**src/rtl/core_seq_if.sv**
```systemverilog
// Control/handshake bundle between the multi-cycle sequencer and the core datapath.
// The master side is the sequencer; the slave side is the datapath/memory model.
interface core_seq_if #(
    parameter int CNT_W = 32
);
    logic             imem_req;
    logic             imem_ack;
    logic             ir_we;
    logic             dec_j;
    logic             dec_br;
    logic             dec_ld;
    logic             dec_st;
    logic             dec_alu_we;
    logic             br_taken;
    logic             dmem_req;
    logic             dmem_we;
    logic             dmem_ack;
    logic             rf_we;
    logic [1:0]       wb_sel;
    logic             pc_we;
    logic             pc_sel;
    logic             halt;
    logic             fault;
    logic [CNT_W-1:0] instret;
    logic [2:0]       state;

    modport master (
        output imem_req, ir_we, dmem_req, dmem_we, rf_we, wb_sel,
               pc_we, pc_sel, fault, instret, state,
        input  imem_ack, dec_j, dec_br, dec_ld, dec_st, dec_alu_we,
               br_taken, dmem_ack, halt
    );

    modport slave (
        input  imem_req, ir_we, dmem_req, dmem_we, rf_we, wb_sel,
               pc_we, pc_sel, fault, instret, state,
        output imem_ack, dec_j, dec_br, dec_ld, dec_st, dec_alu_we,
               br_taken, dmem_ack, halt
    );
endinterface

```
**src/rtl/core_seq.sv**
```systemverilog
// Multi-cycle FETCH/DECODE/EXEC/MEM/WB control sequencer with memory-timeout
// fault, halt at instruction boundary and a retired-instruction counter.
module core_seq #(
    parameter int MEM_TIMEOUT = 15,
    parameter int CNT_W       = 32
) (
    input  logic       clk,
    input  logic       rst_n,
    core_seq_if.master bus
);
    localparam int  WAIT_W     = (MEM_TIMEOUT > 1) ? $clog2(MEM_TIMEOUT + 1) : 1;
    localparam bit  TIMEOUT_EN = (MEM_TIMEOUT != 0);

    typedef enum logic [2:0] {
        S_FETCH  = 3'd0,
        S_DECODE = 3'd1,
        S_EXEC   = 3'd2,
        S_MEM    = 3'd3,
        S_WB     = 3'd4,
        S_HALTED = 3'd5,
        S_FAULT  = 3'd6
    } state_e;

    state_e            state_q, state_d;
    logic [WAIT_W-1:0] wait_q, wait_d;
    logic [CNT_W-1:0]  instret_q, instret_d;

    logic mem_req;
    logic mem_ack;
    logic timeout_hit;

    assign mem_req     = (state_q == S_FETCH) || (state_q == S_MEM);
    assign mem_ack     = (state_q == S_FETCH) ? bus.imem_ack : bus.dmem_ack;
    // wait_q counts earlier unacked cycles, so it equals MEM_TIMEOUT-1 in the last allowed cycle
    assign timeout_hit = TIMEOUT_EN && (wait_q == WAIT_W'(MEM_TIMEOUT - 1));

    always_ff @(posedge clk) begin
        if (!rst_n) begin
            state_q   <= S_FETCH;
            wait_q    <= '0;
            instret_q <= '0;
        end else begin
            state_q   <= state_d;
            wait_q    <= wait_d;
            instret_q <= instret_d;
        end
    end

    always_comb begin
        state_d = state_q;
        case (state_q)
            S_FETCH: begin
                if (bus.imem_ack)  state_d = S_DECODE;
                else if (timeout_hit) state_d = S_FAULT;
            end
            S_DECODE: state_d = S_EXEC;
            S_EXEC:   state_d = (bus.dec_ld || bus.dec_st) ? S_MEM : S_WB;
            S_MEM: begin
                if (bus.dmem_ack)  state_d = S_WB;
                else if (timeout_hit) state_d = S_FAULT;
            end
            S_WB:     state_d = bus.halt ? S_HALTED : S_FETCH;
            S_HALTED: state_d = bus.halt ? S_HALTED : S_FETCH;
            S_FAULT:  state_d = S_FAULT;
            default:  state_d = S_FETCH;
        endcase

        // Any state change restarts the count, which covers entry into FETCH and MEM
        wait_d = wait_q;
        if (state_d != state_q)
            wait_d = '0;
        else if (TIMEOUT_EN && mem_req && !mem_ack)
            wait_d = wait_q + WAIT_W'(1);

        instret_d = (state_q == S_WB) ? instret_q + CNT_W'(1) : instret_q;
    end

    always_comb begin
        bus.imem_req = 1'b0;
        bus.ir_we    = 1'b0;
        bus.dmem_req = 1'b0;
        bus.dmem_we  = 1'b0;
        bus.rf_we    = 1'b0;
        bus.wb_sel   = 2'd0;
        bus.pc_we    = 1'b0;
        bus.pc_sel   = 1'b0;
        bus.fault    = 1'b0;
        case (state_q)
            S_FETCH: begin
                bus.imem_req = 1'b1;
                bus.ir_we    = bus.imem_ack;
            end
            S_MEM: begin
                bus.dmem_req = 1'b1;
                bus.dmem_we  = bus.dec_st;
            end
            S_WB: begin
                bus.pc_we  = 1'b1;
                bus.pc_sel = bus.dec_j || (bus.dec_br && bus.br_taken);
                bus.rf_we  = bus.dec_alu_we || bus.dec_ld || bus.dec_j;
                if (bus.dec_j)       bus.wb_sel = 2'd2;
                else if (bus.dec_ld) bus.wb_sel = 2'd1;
            end
            S_FAULT: bus.fault = 1'b1;
            default: ;
        endcase
    end

    assign bus.instret = instret_q;
    assign bus.state   = state_q;
endmodule

```
**src/flat_wrapper.sv**
```systemverilog
// flat-port wrapper written by rule: the top's interface ports become plain ports
module core_seq_flat 
#(
    parameter int MEM_TIMEOUT = 15,
    parameter int CNT_W       = 32
)
  (clk, rst_n, bus_imem_req, bus_ir_we, bus_dmem_req, bus_dmem_we, bus_rf_we, bus_wb_sel, bus_pc_we, bus_pc_sel, bus_fault, bus_instret, bus_state, bus_imem_ack, bus_dec_j, bus_dec_br, bus_dec_ld, bus_dec_st, bus_dec_alu_we, bus_br_taken, bus_dmem_ack, bus_halt);
  core_seq_if #(.CNT_W(CNT_W)) bus_i ();
  input  logic clk;
  input  logic rst_n;
  output wire logic [$bits(bus_i.imem_req)-1:0] bus_imem_req;
  output wire logic [$bits(bus_i.ir_we)-1:0] bus_ir_we;
  output wire logic [$bits(bus_i.dmem_req)-1:0] bus_dmem_req;
  output wire logic [$bits(bus_i.dmem_we)-1:0] bus_dmem_we;
  output wire logic [$bits(bus_i.rf_we)-1:0] bus_rf_we;
  output wire logic [$bits(bus_i.wb_sel)-1:0] bus_wb_sel;
  output wire logic [$bits(bus_i.pc_we)-1:0] bus_pc_we;
  output wire logic [$bits(bus_i.pc_sel)-1:0] bus_pc_sel;
  output wire logic [$bits(bus_i.fault)-1:0] bus_fault;
  output wire logic [$bits(bus_i.instret)-1:0] bus_instret;
  output wire logic [$bits(bus_i.state)-1:0] bus_state;
  input wire logic [$bits(bus_i.imem_ack)-1:0] bus_imem_ack;
  input wire logic [$bits(bus_i.dec_j)-1:0] bus_dec_j;
  input wire logic [$bits(bus_i.dec_br)-1:0] bus_dec_br;
  input wire logic [$bits(bus_i.dec_ld)-1:0] bus_dec_ld;
  input wire logic [$bits(bus_i.dec_st)-1:0] bus_dec_st;
  input wire logic [$bits(bus_i.dec_alu_we)-1:0] bus_dec_alu_we;
  input wire logic [$bits(bus_i.br_taken)-1:0] bus_br_taken;
  input wire logic [$bits(bus_i.dmem_ack)-1:0] bus_dmem_ack;
  input wire logic [$bits(bus_i.halt)-1:0] bus_halt;
  assign bus_imem_req = bus_i.imem_req;
  assign bus_ir_we = bus_i.ir_we;
  assign bus_dmem_req = bus_i.dmem_req;
  assign bus_dmem_we = bus_i.dmem_we;
  assign bus_rf_we = bus_i.rf_we;
  assign bus_wb_sel = bus_i.wb_sel;
  assign bus_pc_we = bus_i.pc_we;
  assign bus_pc_sel = bus_i.pc_sel;
  assign bus_fault = bus_i.fault;
  assign bus_instret = bus_i.instret;
  assign bus_state = bus_i.state;
  assign bus_i.imem_ack = bus_imem_ack;
  assign bus_i.dec_j = bus_dec_j;
  assign bus_i.dec_br = bus_dec_br;
  assign bus_i.dec_ld = bus_dec_ld;
  assign bus_i.dec_st = bus_dec_st;
  assign bus_i.dec_alu_we = bus_dec_alu_we;
  assign bus_i.br_taken = bus_br_taken;
  assign bus_i.dmem_ack = bus_dmem_ack;
  assign bus_i.halt = bus_halt;
  core_seq #(.MEM_TIMEOUT(MEM_TIMEOUT), .CNT_W(CNT_W)) u_core (.clk(clk), .rst_n(rst_n), .bus(bus_i));
endmodule
```
**config.mk**
```make
export PLATFORM = ihp-sg13g2
export DESIGN_NAME = core_seq_flat
export DESIGN_NICKNAME = d
export VERILOG_FILES = /design/src/rtl/core_seq_if.sv /design/src/rtl/core_seq.sv /design/src/flat_wrapper.sv
export SDC_FILE = /design/constraint.sdc
export NUM_CORES = 1
export LEC_CHECK = 0
export BUFFER_PORTS_ARGS = -buffer_cell sg13g2_buf_2
export CAP_MARGIN = 20
export CORE_MARGIN = 35
export CORE_UTILIZATION = 30
export CTS_CLUSTER_SIZE = 4
export DETAILED_ROUTE_END_ITERATION = 10
export GPL_ROUTABILITY_DRIVEN = 1
export GPL_TIMING_DRIVEN = 0
export SLEW_MARGIN = 20
export SYNTH_ARGS = -nofsm -noshare
export SYNTH_HDL_FRONTEND = slang
export SYNTH_SLANG_ARGS = --single-unit
```
**constraint.sdc**
```tcl
create_clock -name clk -period 1.71 [get_ports clk]
set_input_delay 0.0855 -clock clk [delete_from_list [all_inputs] [get_ports clk]]
set_output_delay 0.0855 -clock clk [all_outputs]
set_load 0.02 [all_outputs]
```
==> results of run 1 <==
## layout by cell type, fill, tap and decap left out, drive strengths merged
cell type and n:
and3 2, or3 5, nand3 16, nor4 6, nor2 41, nand4 13, buf 86, a21oi 11
nand2 10, or4 1, and2 12, o21ai 7, nand3b 3, xor2 15, nand2b 4, dfrbpq 39
nor3 9, a22oi 2, a221oi 1, or2 1, inv 12, and4 3, nor2b 1, tiehi 39
a21o 1, xnor2 16
## worst max-delay path, delay by kind of cell, from the launching register on
kind	cells	cell delay, ns
AO/OA/AOI/OAI	1	0.07
buffers and inverters	3	0.36
flip-flops	1	0.24
AND/OR/NAND/NOR	4	0.70
## synth_stat cells, drive strengths merged
cell type,number
dfrbpq,39
nand4,13
nand2,10
or2,1
a21oi,11
a221oi,1
nand3b,3
nand2b,4
nor3,9
inv,11
xor2,15
and4,3
xnor2,16
nor2b,1
and2,12
o21ai,7
nor4,6
and3,2
a21o,1
buf,13
nor2,41
tiehi,1
a22oi,2
or4,1
nand3,16
or3,5
## layer usage
layer | share of wire | global-route usage | routed length (microns) | up-vias
Metal5 | 0 | 0 | 0 | -
Metal4 | 0.0096 | 0 | 81 | 0
Metal3 | 0.47 | 0.0591 | 3940 | 21
Metal2 | 0.53 | 0.0800 | 4450 | 798
Metal1 | - | - | - | 1046
## power groups by stage
stage	Sequential, mW	Combinational, mW	Clock, mW
after floorplan	1.27	0.0853	0
after global placement	1.27	0.136	0
after detailed placement	1.27	0.142	0
after CTS	1.25	0.142	0.415
after global routing	1.25	0.158	0.446
final	1.25	0.141	0.393
## registers in the layout (all words and copies together), names as in the netlist
name,cells
u_core.bus.instret,32
u_core.wait_q,4
u_core.bus.state,3
## cell families (layout without fill, tap and decap cells)
kind of cell,Yosys count,after routing,synth area share
DFF,39,39,0.487
AOI/OAI and AO/OA,22,22,0.0540
other,1,39,0.00185
and+or+nand+nor,127,127,0.298
xor gates and xnor gates,31,31,0.115
buffers and inverters,24,98,0.0448
## worst paths after layout
check,from,to,slack [ns]
max reg2reg,u_core.bus.instret[2]$_SDFFE_PN0P_,u_core.bus.instret[31]$_SDFFE_PN0P_,0.21
max,u_core.bus.instret[2]$_SDFFE_PN0P_,u_core.bus.instret[31]$_SDFFE_PN0P_,0.21
min reg2reg,u_core.bus.instret[31]$_SDFFE_PN0P_,u_core.bus.instret[31]$_SDFFE_PN0P_,0.32
min,rst_n,u_core.bus.instret[24]$_SDFFE_PN0P_,0.08
## metrics by stage
stage | power (mW) | hold WS [ns] | cells
finish | 1.79 | 0.0794 | 356
global route | 1.86 | 0.0593 | 356
CTS | 1.81 | 0.0691 | 356
detailed placement | 1.41 | 0.310 | 346
global placement | 1.40 | 0.301 | 337
floorplan | 1.36 | 0.172 | 282
## cell type report
| type | instances | area, sq um | area share |
|---|---|---|---|
| repair buffers | 64 | 564 | 0.115 |
| clock buffers | 9 | 131 | 0.0266 |
| inverters | 11 | 59.9 | 0.0122 |
| multi-input cells | 180 | 1830 | 0.374 |
| clock inverters | 1 | 5.44 | 0.00111 |
| plain buffers | 13 | 116 | 0.0237 |
| flip-flops and latches | 39 | 1910 | 0.390 |
| tie cells | 39 | 283 | 0.0577 |
==> flow_metrics.tcl, run 1 <==
set metrics [dict create \
    min_path_type "input port to flip-flop" \
    clock_skew_ns 0.00411 \
    hold_viol 0 \
    drive_gt1_frac 0.202 \
    switching_power_uw 294 \
    avgSynthCellArea_sq_um 16.1 \
    clkLatencyLatePin_ns 0.22 \
    cts.repair.resized 0 \
    initial_utilization 0.314 \
    ys_types 30 \
    critical_path_class "flip-flop to flip-flop" \
    cap_violations 0 \
    nets 368 \
    min_period_over_period 0.875 \
    worstSetupStartpointType "flip-flop" \
    grt_pass1_vias 1998 \
    die_h_microns 184 \
    wire_per_inst_microns 23.8 \
    ys_top_cells_by_area "dfrbpq_1, nor2_1, xnor2_1, xor2_1, nand3_1" \
    die_w_microns 184 \
    drv_fanout 0 \
    critPathMaxStageDelay_ns 0.24 \
    dpl.hpwl_microns 6940 \
    path_max_fanout 8 \
    numCtsBuffers 9 \
    route.detailed.drc 0 \
    yosys.area.top_type "dfrbpq_1" \
    fin_util 0.391 \
    grt_overflow 0 \
    tns_ns 0 \
    drtIter0Drc 49 \
    netlist_area_sq_um 3930 \
    ys_seq_area_frac 0.487 \
    p_per_area_nw_per_um2 365 \
    gp_routability_congestion 0.540 \
    antenna_cells 0 \
    critPathCaptureType "flip-flop" \
    period_needed_ns 1.50 \
    slew_violations 0 \
    worst_slack_ns 0.213 \
    dpl_cell_area_sq_um 4770 \
    grt_max_degree 9 \
    dr.pass1.iters 4 \
    vias_per_cell 5.24 \
    clock-sinks 39 \
    area_growth_syn_to_layout_pct 24.9 \
    path_clk_slew_ns 0.04 \
    pwr-share-clk 0.220 \
    status "completed" \
    tightest_slew_ns 0.287 \
    root_buffer "buf_4" \
    synth.top_cell.area_share 0.487 \
    leakagePower_nw 488 \
    holdBufCountCts 0 \
    peakVddDrop_uv 2380 \
    power.share.sequential 0.701 \
    cts_tree "done" \
    crit_chain "and4_1, buf_2, and3_1, buf_4, buf_1, nand4_1, or3_1, a21oi_1" \
    coreArea_sq_um 12500 \
    tapCellCount 0 \
    netlist_instances 244 \
    synth-seq-cells 39 \
    grt_usage 0.0343 \
    max_freq_mhz 668 \
    design_area_sq_um 4900 \
    cp.required_ns 1.80 \
    setup_viol 0 \
    worstPathArrival_ns 1.59 \
    cts-htree-levels 3 \
    antenna_found_initial 0 \
    port_buffers 55 \
    pre_cts_ws_ns 0.207 \
    grt_pass1_wl_microns 12900 \
    slew_headroom 0.885 \
    die_area_sq_um 34000 \
    swShare 0.165 \
    power_frac_comb 0.079 \
    ant_nets 0 \
    rsz0062_at_grt "false" \
    fill_cells 819 \
    num_rows 29 \
    wl_microns 8470 \
    num_io_pins 56 \
    hold_depth 2 \
    yosys_warnings 1 \
    post-cts-setup-buffers 0 \
    p_int_mw 1.49 \
    cts_buffer_depth 2 \
    num_vias 1865 \
    slowest_stage "dfrbpq_1" \
    reg2reg_depth 8 \
]
Power figures use the tool's default switching activity.
==> run 2, diff against run 1 <==
--- a/config.mk
+++ b/config.mk
@@ -5,6 +5,7 @@
 export SDC_FILE = /design/constraint.sdc
 export NUM_CORES = 1
 export LEC_CHECK = 0
+export ABC_AREA = 1
 export BUFFER_PORTS_ARGS = -buffer_cell sg13g2_buf_2
 export CAP_MARGIN = 20
 export CORE_MARGIN = 35
==> run 2 against run 1 <==
Sequential power increased by 6%. Clock skew about the same. Worst setup slack got worse by 0.072 ns. Fmax decreased by 4.6%. Area after synthesis decreased by 9.1%. Critical path depth increased by 6. Core utilization increased by 1.2 points. Cell count increased by 2.0%. Combinational power increased by 140%. Via count decreased by 2.6%. Critical path type unchanged. Largest power group unchanged.
==> flow_metrics.tcl, run 2 <==
set metrics [dict create \
    status "completed" \
    largest_reg_flops 32 \
    power_frac_comb 0.165 \
    cts-htree-levels 3 \
    instances_no_fill 363 \
    dr.pass1.iters 4 \
    period_needed_ns 1.57 \
    cp.required_ns 1.80 \
    cp_common_cell "buf_1" \
    grt_overflow 0 \
    ys_types 22 \
    seq_area_sq_um 1910 \
    wl_metal4_microns 61 \
    dpl.hpwl_microns 6520 \
    yosysMostFrequentCell "nor2_1" \
    multiInputGateArea_sq_um 1470 \
    yosys.area.top_type "dfrbpq_1" \
    crit_chain "buf_8, inv_4, nor3_2, nand2_2, nor2b_2, nand3_1, nor3_2, nand4_1, buf_1, buf_1, buf_1, nor2_1, nor2_1, nor3_1" \
    hold_depth 3 \
    slew_headroom 0.892 \
    dr_wl_metal3_microns 3530 \
    drive_gt1_frac 0.229 \
    drv_fanout 0 \
    numCtsBuffers 9 \
    route.detailed.drc 0 \
    max_freq_mhz 637 \
    switching_power_uw 457 \
    cap_violations 0 \
    p_int_mw 1.61 \
    ys_top_cells_by_area "dfrbpq_1, nor3_1, nor2_1, nand2_1, inv_1" \
    crit_buf_inv 5 \
    metal2_length_microns 4480 \
    ys_seq_area_frac 0.536 \
    initial_utilization 0.309 \
    antenna_found_initial 0 \
    tightest_slew_ns 0.272 \
    top_layer_used "Metal4" \
    yosys_warnings 1 \
    drtIter0Drc 55 \
    area_growth_syn_to_layout_pct 30.4 \
    avgSynthCellArea_sq_um 14.7 \
    wl_microns 8060 \
    num_io_pins 56 \
    reg2reg_depth 14 \
    grt_max_degree 9 \
    clock-sinks 39 \
    die_area_sq_um 32100 \
    grt_pass1_wl_microns 11700 \
    clkLatencyLatePin_ns 0.23 \
    power.share.sequential 0.641 \
    final_common_cell "buf_2" \
    hold_viol 0 \
    coreArea_sq_um 11500 \
    min_period_over_period 0.917 \
    netlist_instances 243 \
    cp.depth 14 \
    path_max_fanout 8 \
    min_path_type "input port to flip-flop" \
    critPathCaptureType "flip-flop" \
    synth_ff_type "dfrbpq_1" \
    synth.top_cell.area_share 0.536 \
    critPathMaxStageDelay_ns 0.20 \
    num_vias 1816 \
    tns_ns 0 \
    synth_common_cells "nor2_1, dfrbpq_1, nor3_1, inv_1, nand2_1" \
    cts_tree "done" \
    slowest_stage "dfrbpq_2" \
    dp_cells 340 \
    grt_pass1_vias 1821 \
    worstSetupStartpointType "flip-flop" \
    swShare 0.221 \
    worstPathArrival_ns 1.66 \
    fill_cells 761 \
    antenna_cells 0 \
    crit_family "simple AND/OR/NAND/NOR gates" \
    p_per_area_nw_per_um2 445 \
    clock_skew_ns 0.00391 \
    cts_buffer_depth 2 \
    holdBufCountCts 0 \
    leakagePower_nw 442 \
    die_h_microns 179 \
    pwr-share-clk 0.194 \
    peakVddDrop_uv 2400 \
    num_rows 28 \
    grt_usage 0.0342 \
    root_buffer "buf_4" \
    vias_per_cell 5.00 \
    slew_violations 0 \
    gp_routability_congestion 0.492 \
    wire_per_inst_microns 22.2 \
    path_clk_slew_ns 0.04 \
    setup_viol 0 \
    ant_nets 0 \
    port_buffers 54 \
    nets 375 \
    netlist_area_sq_um 3570 \
    final_cell_mix "buf_2, nor2_1, tiehi" \
    die_w_microns 179 \
    synth-seq-cells 39 \
    tapCellCount 0 \
    critical_path_class "flip-flop to flip-flop" \
]
run 2: final cells by class:
cell class	count	share of cell area
Clock buffer	9	0.0281
Multi-Input combinational cell	167	0.316
Sequential cell	39	0.411
Clock inverter	1	0.00117
Timing Repair Buffer	72	0.137
Tie cell	39	0.0609
Buffer	3	0.00468
Inverter	33	0.0402
run 2: worst paths after layout:
check                                                    startpoint                                   to  slack, ns
worst max-delay path                 u_core.bus.state[2]$_SDFF_PN0_  u_core.bus.instret[28]$_SDFFE_PN0P_       0.14
worst min-delay path                                          rst_n  u_core.bus.instret[26]$_SDFFE_PN0P_       0.03
worst max register to register       u_core.bus.state[2]$_SDFF_PN0_  u_core.bus.instret[28]$_SDFFE_PN0P_       0.14
worst min register to register  u_core.bus.instret[21]$_SDFFE_PN0P_  u_core.bus.instret[21]$_SDFFE_PN0P_       0.31
run 2: logic make-up after synthesis:
kind of cell / after synthesis / synth area share
AOI/OAI and AO/OA: 14 / 0.0356
xor gates and xnor gates: 1 / 0.00407
and+or+nand+nor: 152 / 0.365
DFF: 39 / 0.536
buffers and inverters: 36 / 0.0580
other: 1 / 0.00203
run 2: worst min-delay path, cell delays in order:
cell and delay [ns]:
buf_1 0.06, nand2_1 0.04, a21oi_1 0.03
run 2: what timing repair did:
action	in CTS	in global routing
setup buffers	9	4
gates resized for setup	2	9
endpoints found under the hold margin	0	0
setup endpoints to repair	11	9
pin swaps	5	8
run 2: metal layers:
layer / GRT usage / up-vias
Metal1: - / 1018
Metal2: 0.0830 / 781
Metal3: 0.0567 / 17
Metal4: 0 / 0
Metal5: 0 / -
run 2: through the flow:
stage | power (mW) | utilization | area [sq um] | hold WS (ns) | worst slack [ns]
2_1_floorplan | 1.54 | - | 3840 | 0.269 | 0.0127
3_3_place_gp | 1.66 | 0.376 | 4330 | 0.294 | -0.124
3_5_place_dp | 1.67 | 0.379 | 4370 | 0.262 | -0.234
4_1_cts | 2.08 | 0.398 | 4580 | 0.0175 | -0.00463
5_1_grt | 2.17 | 0.403 | 4650 | 0.0211 | -0.0191
6_report | 2.07 | 0.403 | 4650 | 0.0269 | 0.141
run 2: power by group through the flow:
stage          logic (mW)  registers, mW  clock network [mW]
2_1_floorplan       0.183           1.35                   0
3_3_place_gp        0.311           1.35                   0
3_5_place_dp        0.331           1.34                   0
4_1_cts             0.338           1.32               0.421
5_1_grt             0.381           1.33               0.455
6_report            0.342           1.33               0.402
==> run 3, diff against run 2 <==
--- a/config.mk
+++ b/config.mk
@@ -14,6 +14,7 @@
 export DETAILED_ROUTE_END_ITERATION = 10
 export GPL_ROUTABILITY_DRIVEN = 1
 export GPL_TIMING_DRIVEN = 0
+export HOLD_SLACK_MARGIN = 0.05
 export SLEW_MARGIN = 20
 export SYNTH_ARGS = -nofsm -noshare
 export SYNTH_HDL_FRONTEND = slang
==> run 3 against run 2 <==
Sequential cell count unchanged. Final area increased by 0.35%. Wire length barely moved. Sequential power about the same. Clock power hardly changed. Critical endpoint unchanged.
==> flow_metrics.tcl, run 3 (synthesis gave the netlist of run 2 again) <==
set metrics [dict create \
    reg2reg_depth 14 \
    period_needed_ns 1.58 \
    die_h_microns 179 \
    antenna_cells 0 \
    seq_area_sq_um 1910 \
    cts_buffer_depth 2 \
    slew_headroom 0.892 \
    dpl_cell_area_sq_um 4370 \
    final_common_cell "buf_2" \
    hold_depth 6 \
    leakagePower_nw 441 \
    grt_usage 0.0343 \
    metal2_length_microns 4500 \
    clkLatencyLatePin_ns 0.23 \
    port_buffers 54 \
    num_rows 28 \
    cts_tree "done" \
    slew_violations 0 \
    wl_metal4_microns 57 \
    critPathCaptureType "flip-flop" \
    status "completed" \
    critical_path_class "flip-flop to flip-flop" \
    clock_skew_ns 0.00392 \
    dpl.hpwl_microns 6520 \
    hold_viol 0 \
    gp_routability_congestion 0.492 \
    path_clk_slew_ns 0.04 \
    grt_pass1_vias 1825 \
    num_vias 1815 \
    drv_fanout 0 \
    largest_reg_flops 32 \
    route.detailed.drc 0 \
    p_per_area_nw_per_um2 444 \
    initial_utilization 0.309 \
    antenna_found_initial 0 \
    num_io_pins 56 \
    numCtsBuffers 9 \
    ant_nets 0 \
    dr.pass1.iters 4 \
    grt_pass1_wl_microns 11700 \
    worstSetupStartpointType "flip-flop" \
    wl_microns 8070 \
    min_period_over_period 0.923 \
    design_area_sq_um 4670 \
    worstPathArrival_ns 1.67 \
    drive_gt1_frac 0.228 \
    root_buffer "buf_4" \
    tightest_slew_ns 0.272 \
    dr_wl_metal3_microns 3520 \
    max_freq_mhz 634 \
    tapCellCount 0 \
    path_max_fanout 8 \
    grt_overflow 0 \
    drtIter0Drc 62 \
    nets 376 \
    min_path_type "input port to flip-flop" \
    area_growth_syn_to_layout_pct 30.8 \
    cp.required_ns 1.80 \
    final_cell_mix "buf_2, nor2_1, tiehi" \
    fill_cells 759 \
    cap_violations 0 \
    multiInputGateArea_sq_um 1470 \
    grt_max_degree 9 \
    die_area_sq_um 32100 \
    peakVddDrop_uv 2400 \
    vias_per_cell 4.99 \
    tns_ns 0 \
    setup_viol 0 \
    coreArea_sq_um 11500 \
    wire_per_inst_microns 22.2 \
    clock-sinks 39 \
    cts-htree-levels 3 \
    die_w_microns 179 \
]
## run 3: area by class of cell
class | count | area share
Buffer | 3 | 0.00467
Clock buffer | 9 | 0.0280
Clock inverter | 1 | 0.00117
Inverter | 33 | 0.0400
Multi-Input combinational cell | 167 | 0.315
Sequential cell | 39 | 0.410
Tie cell | 39 | 0.0607
Timing Repair Buffer | 73 | 0.140
## run 3: worst paths after layout
| path | start | to | slack (ns) |
|---|---|---|---|
| worst max-delay path | u_core.bus.state[2]$_SDFF_PN0_ | u_core.bus.instret[28]$_SDFFE_PN0P_ | 0.13 |
| worst min-delay path | bus_dmem_ack | u_core.bus.state[0]$_SDFF_PN0_ | 0.17 |
| worst max register to register | u_core.bus.state[2]$_SDFF_PN0_ | u_core.bus.instret[28]$_SDFFE_PN0P_ | 0.13 |
| worst min register to register | u_core.bus.instret[21]$_SDFFE_PN0P_ | u_core.bus.instret[21]$_SDFFE_PN0P_ | 0.31 |
## run 3: timing repair
| item | 4_1_cts | 5_1_grt |
|---|---|---|
| setup endpoints to repair | 11 | 9 |
| setup buffers | 9 | 4 |
| gates resized for setup | 2 | 9 |
| cloned | 0 | 0 |
| pin swaps | 5 | 8 |
| hold endpoints to repair | 1 | 0 |
| hold buffers | 1 | 0 |
## run 3: layer usage
layer	global-route usage	part of all wire
Metal2	0.0833	0.56
Metal3	0.0567	0.44
Metal4	0	0.0071
Metal5	0	0
## run 3: metrics by stage
stage          hold slack (ns)  instances  utilization  worst slack [ns]  total power [mW]
5_1_grt                  0.184        364        0.405           -0.0191              2.17
3_5_place_dp             0.262        340        0.379            -0.234              1.67
4_1_cts                  0.162        360        0.399          -0.00463              2.08
3_3_place_gp             0.294        335        0.376            -0.124              1.66
2_1_floorplan            0.269        281            -            0.0127              1.54
6_report                 0.171        364        0.405             0.132              2.07
## run 3: where the power goes
part           total [mW]  switching [mW]  internal (mW)
combinational       0.343           0.217          0.126
sequential           1.33          0.0326           1.29
clock               0.402           0.207          0.195
## run 3: worst max-delay path, cell delays in order, from the launching register on
cell and delay, ns:
dfrbpq_2 0.20, buf_8 0.09, inv_4 0.03, nor3_2 0.11, nand2_2 0.08, nor2b_2 0.09, nand3_1 0.14, nor3_2 0.10
nand4_1 0.15, buf_1 0.10, buf_1 0.06, buf_1 0.08, nor2_1 0.09, nor2_1 0.05, nor3_1 0.08
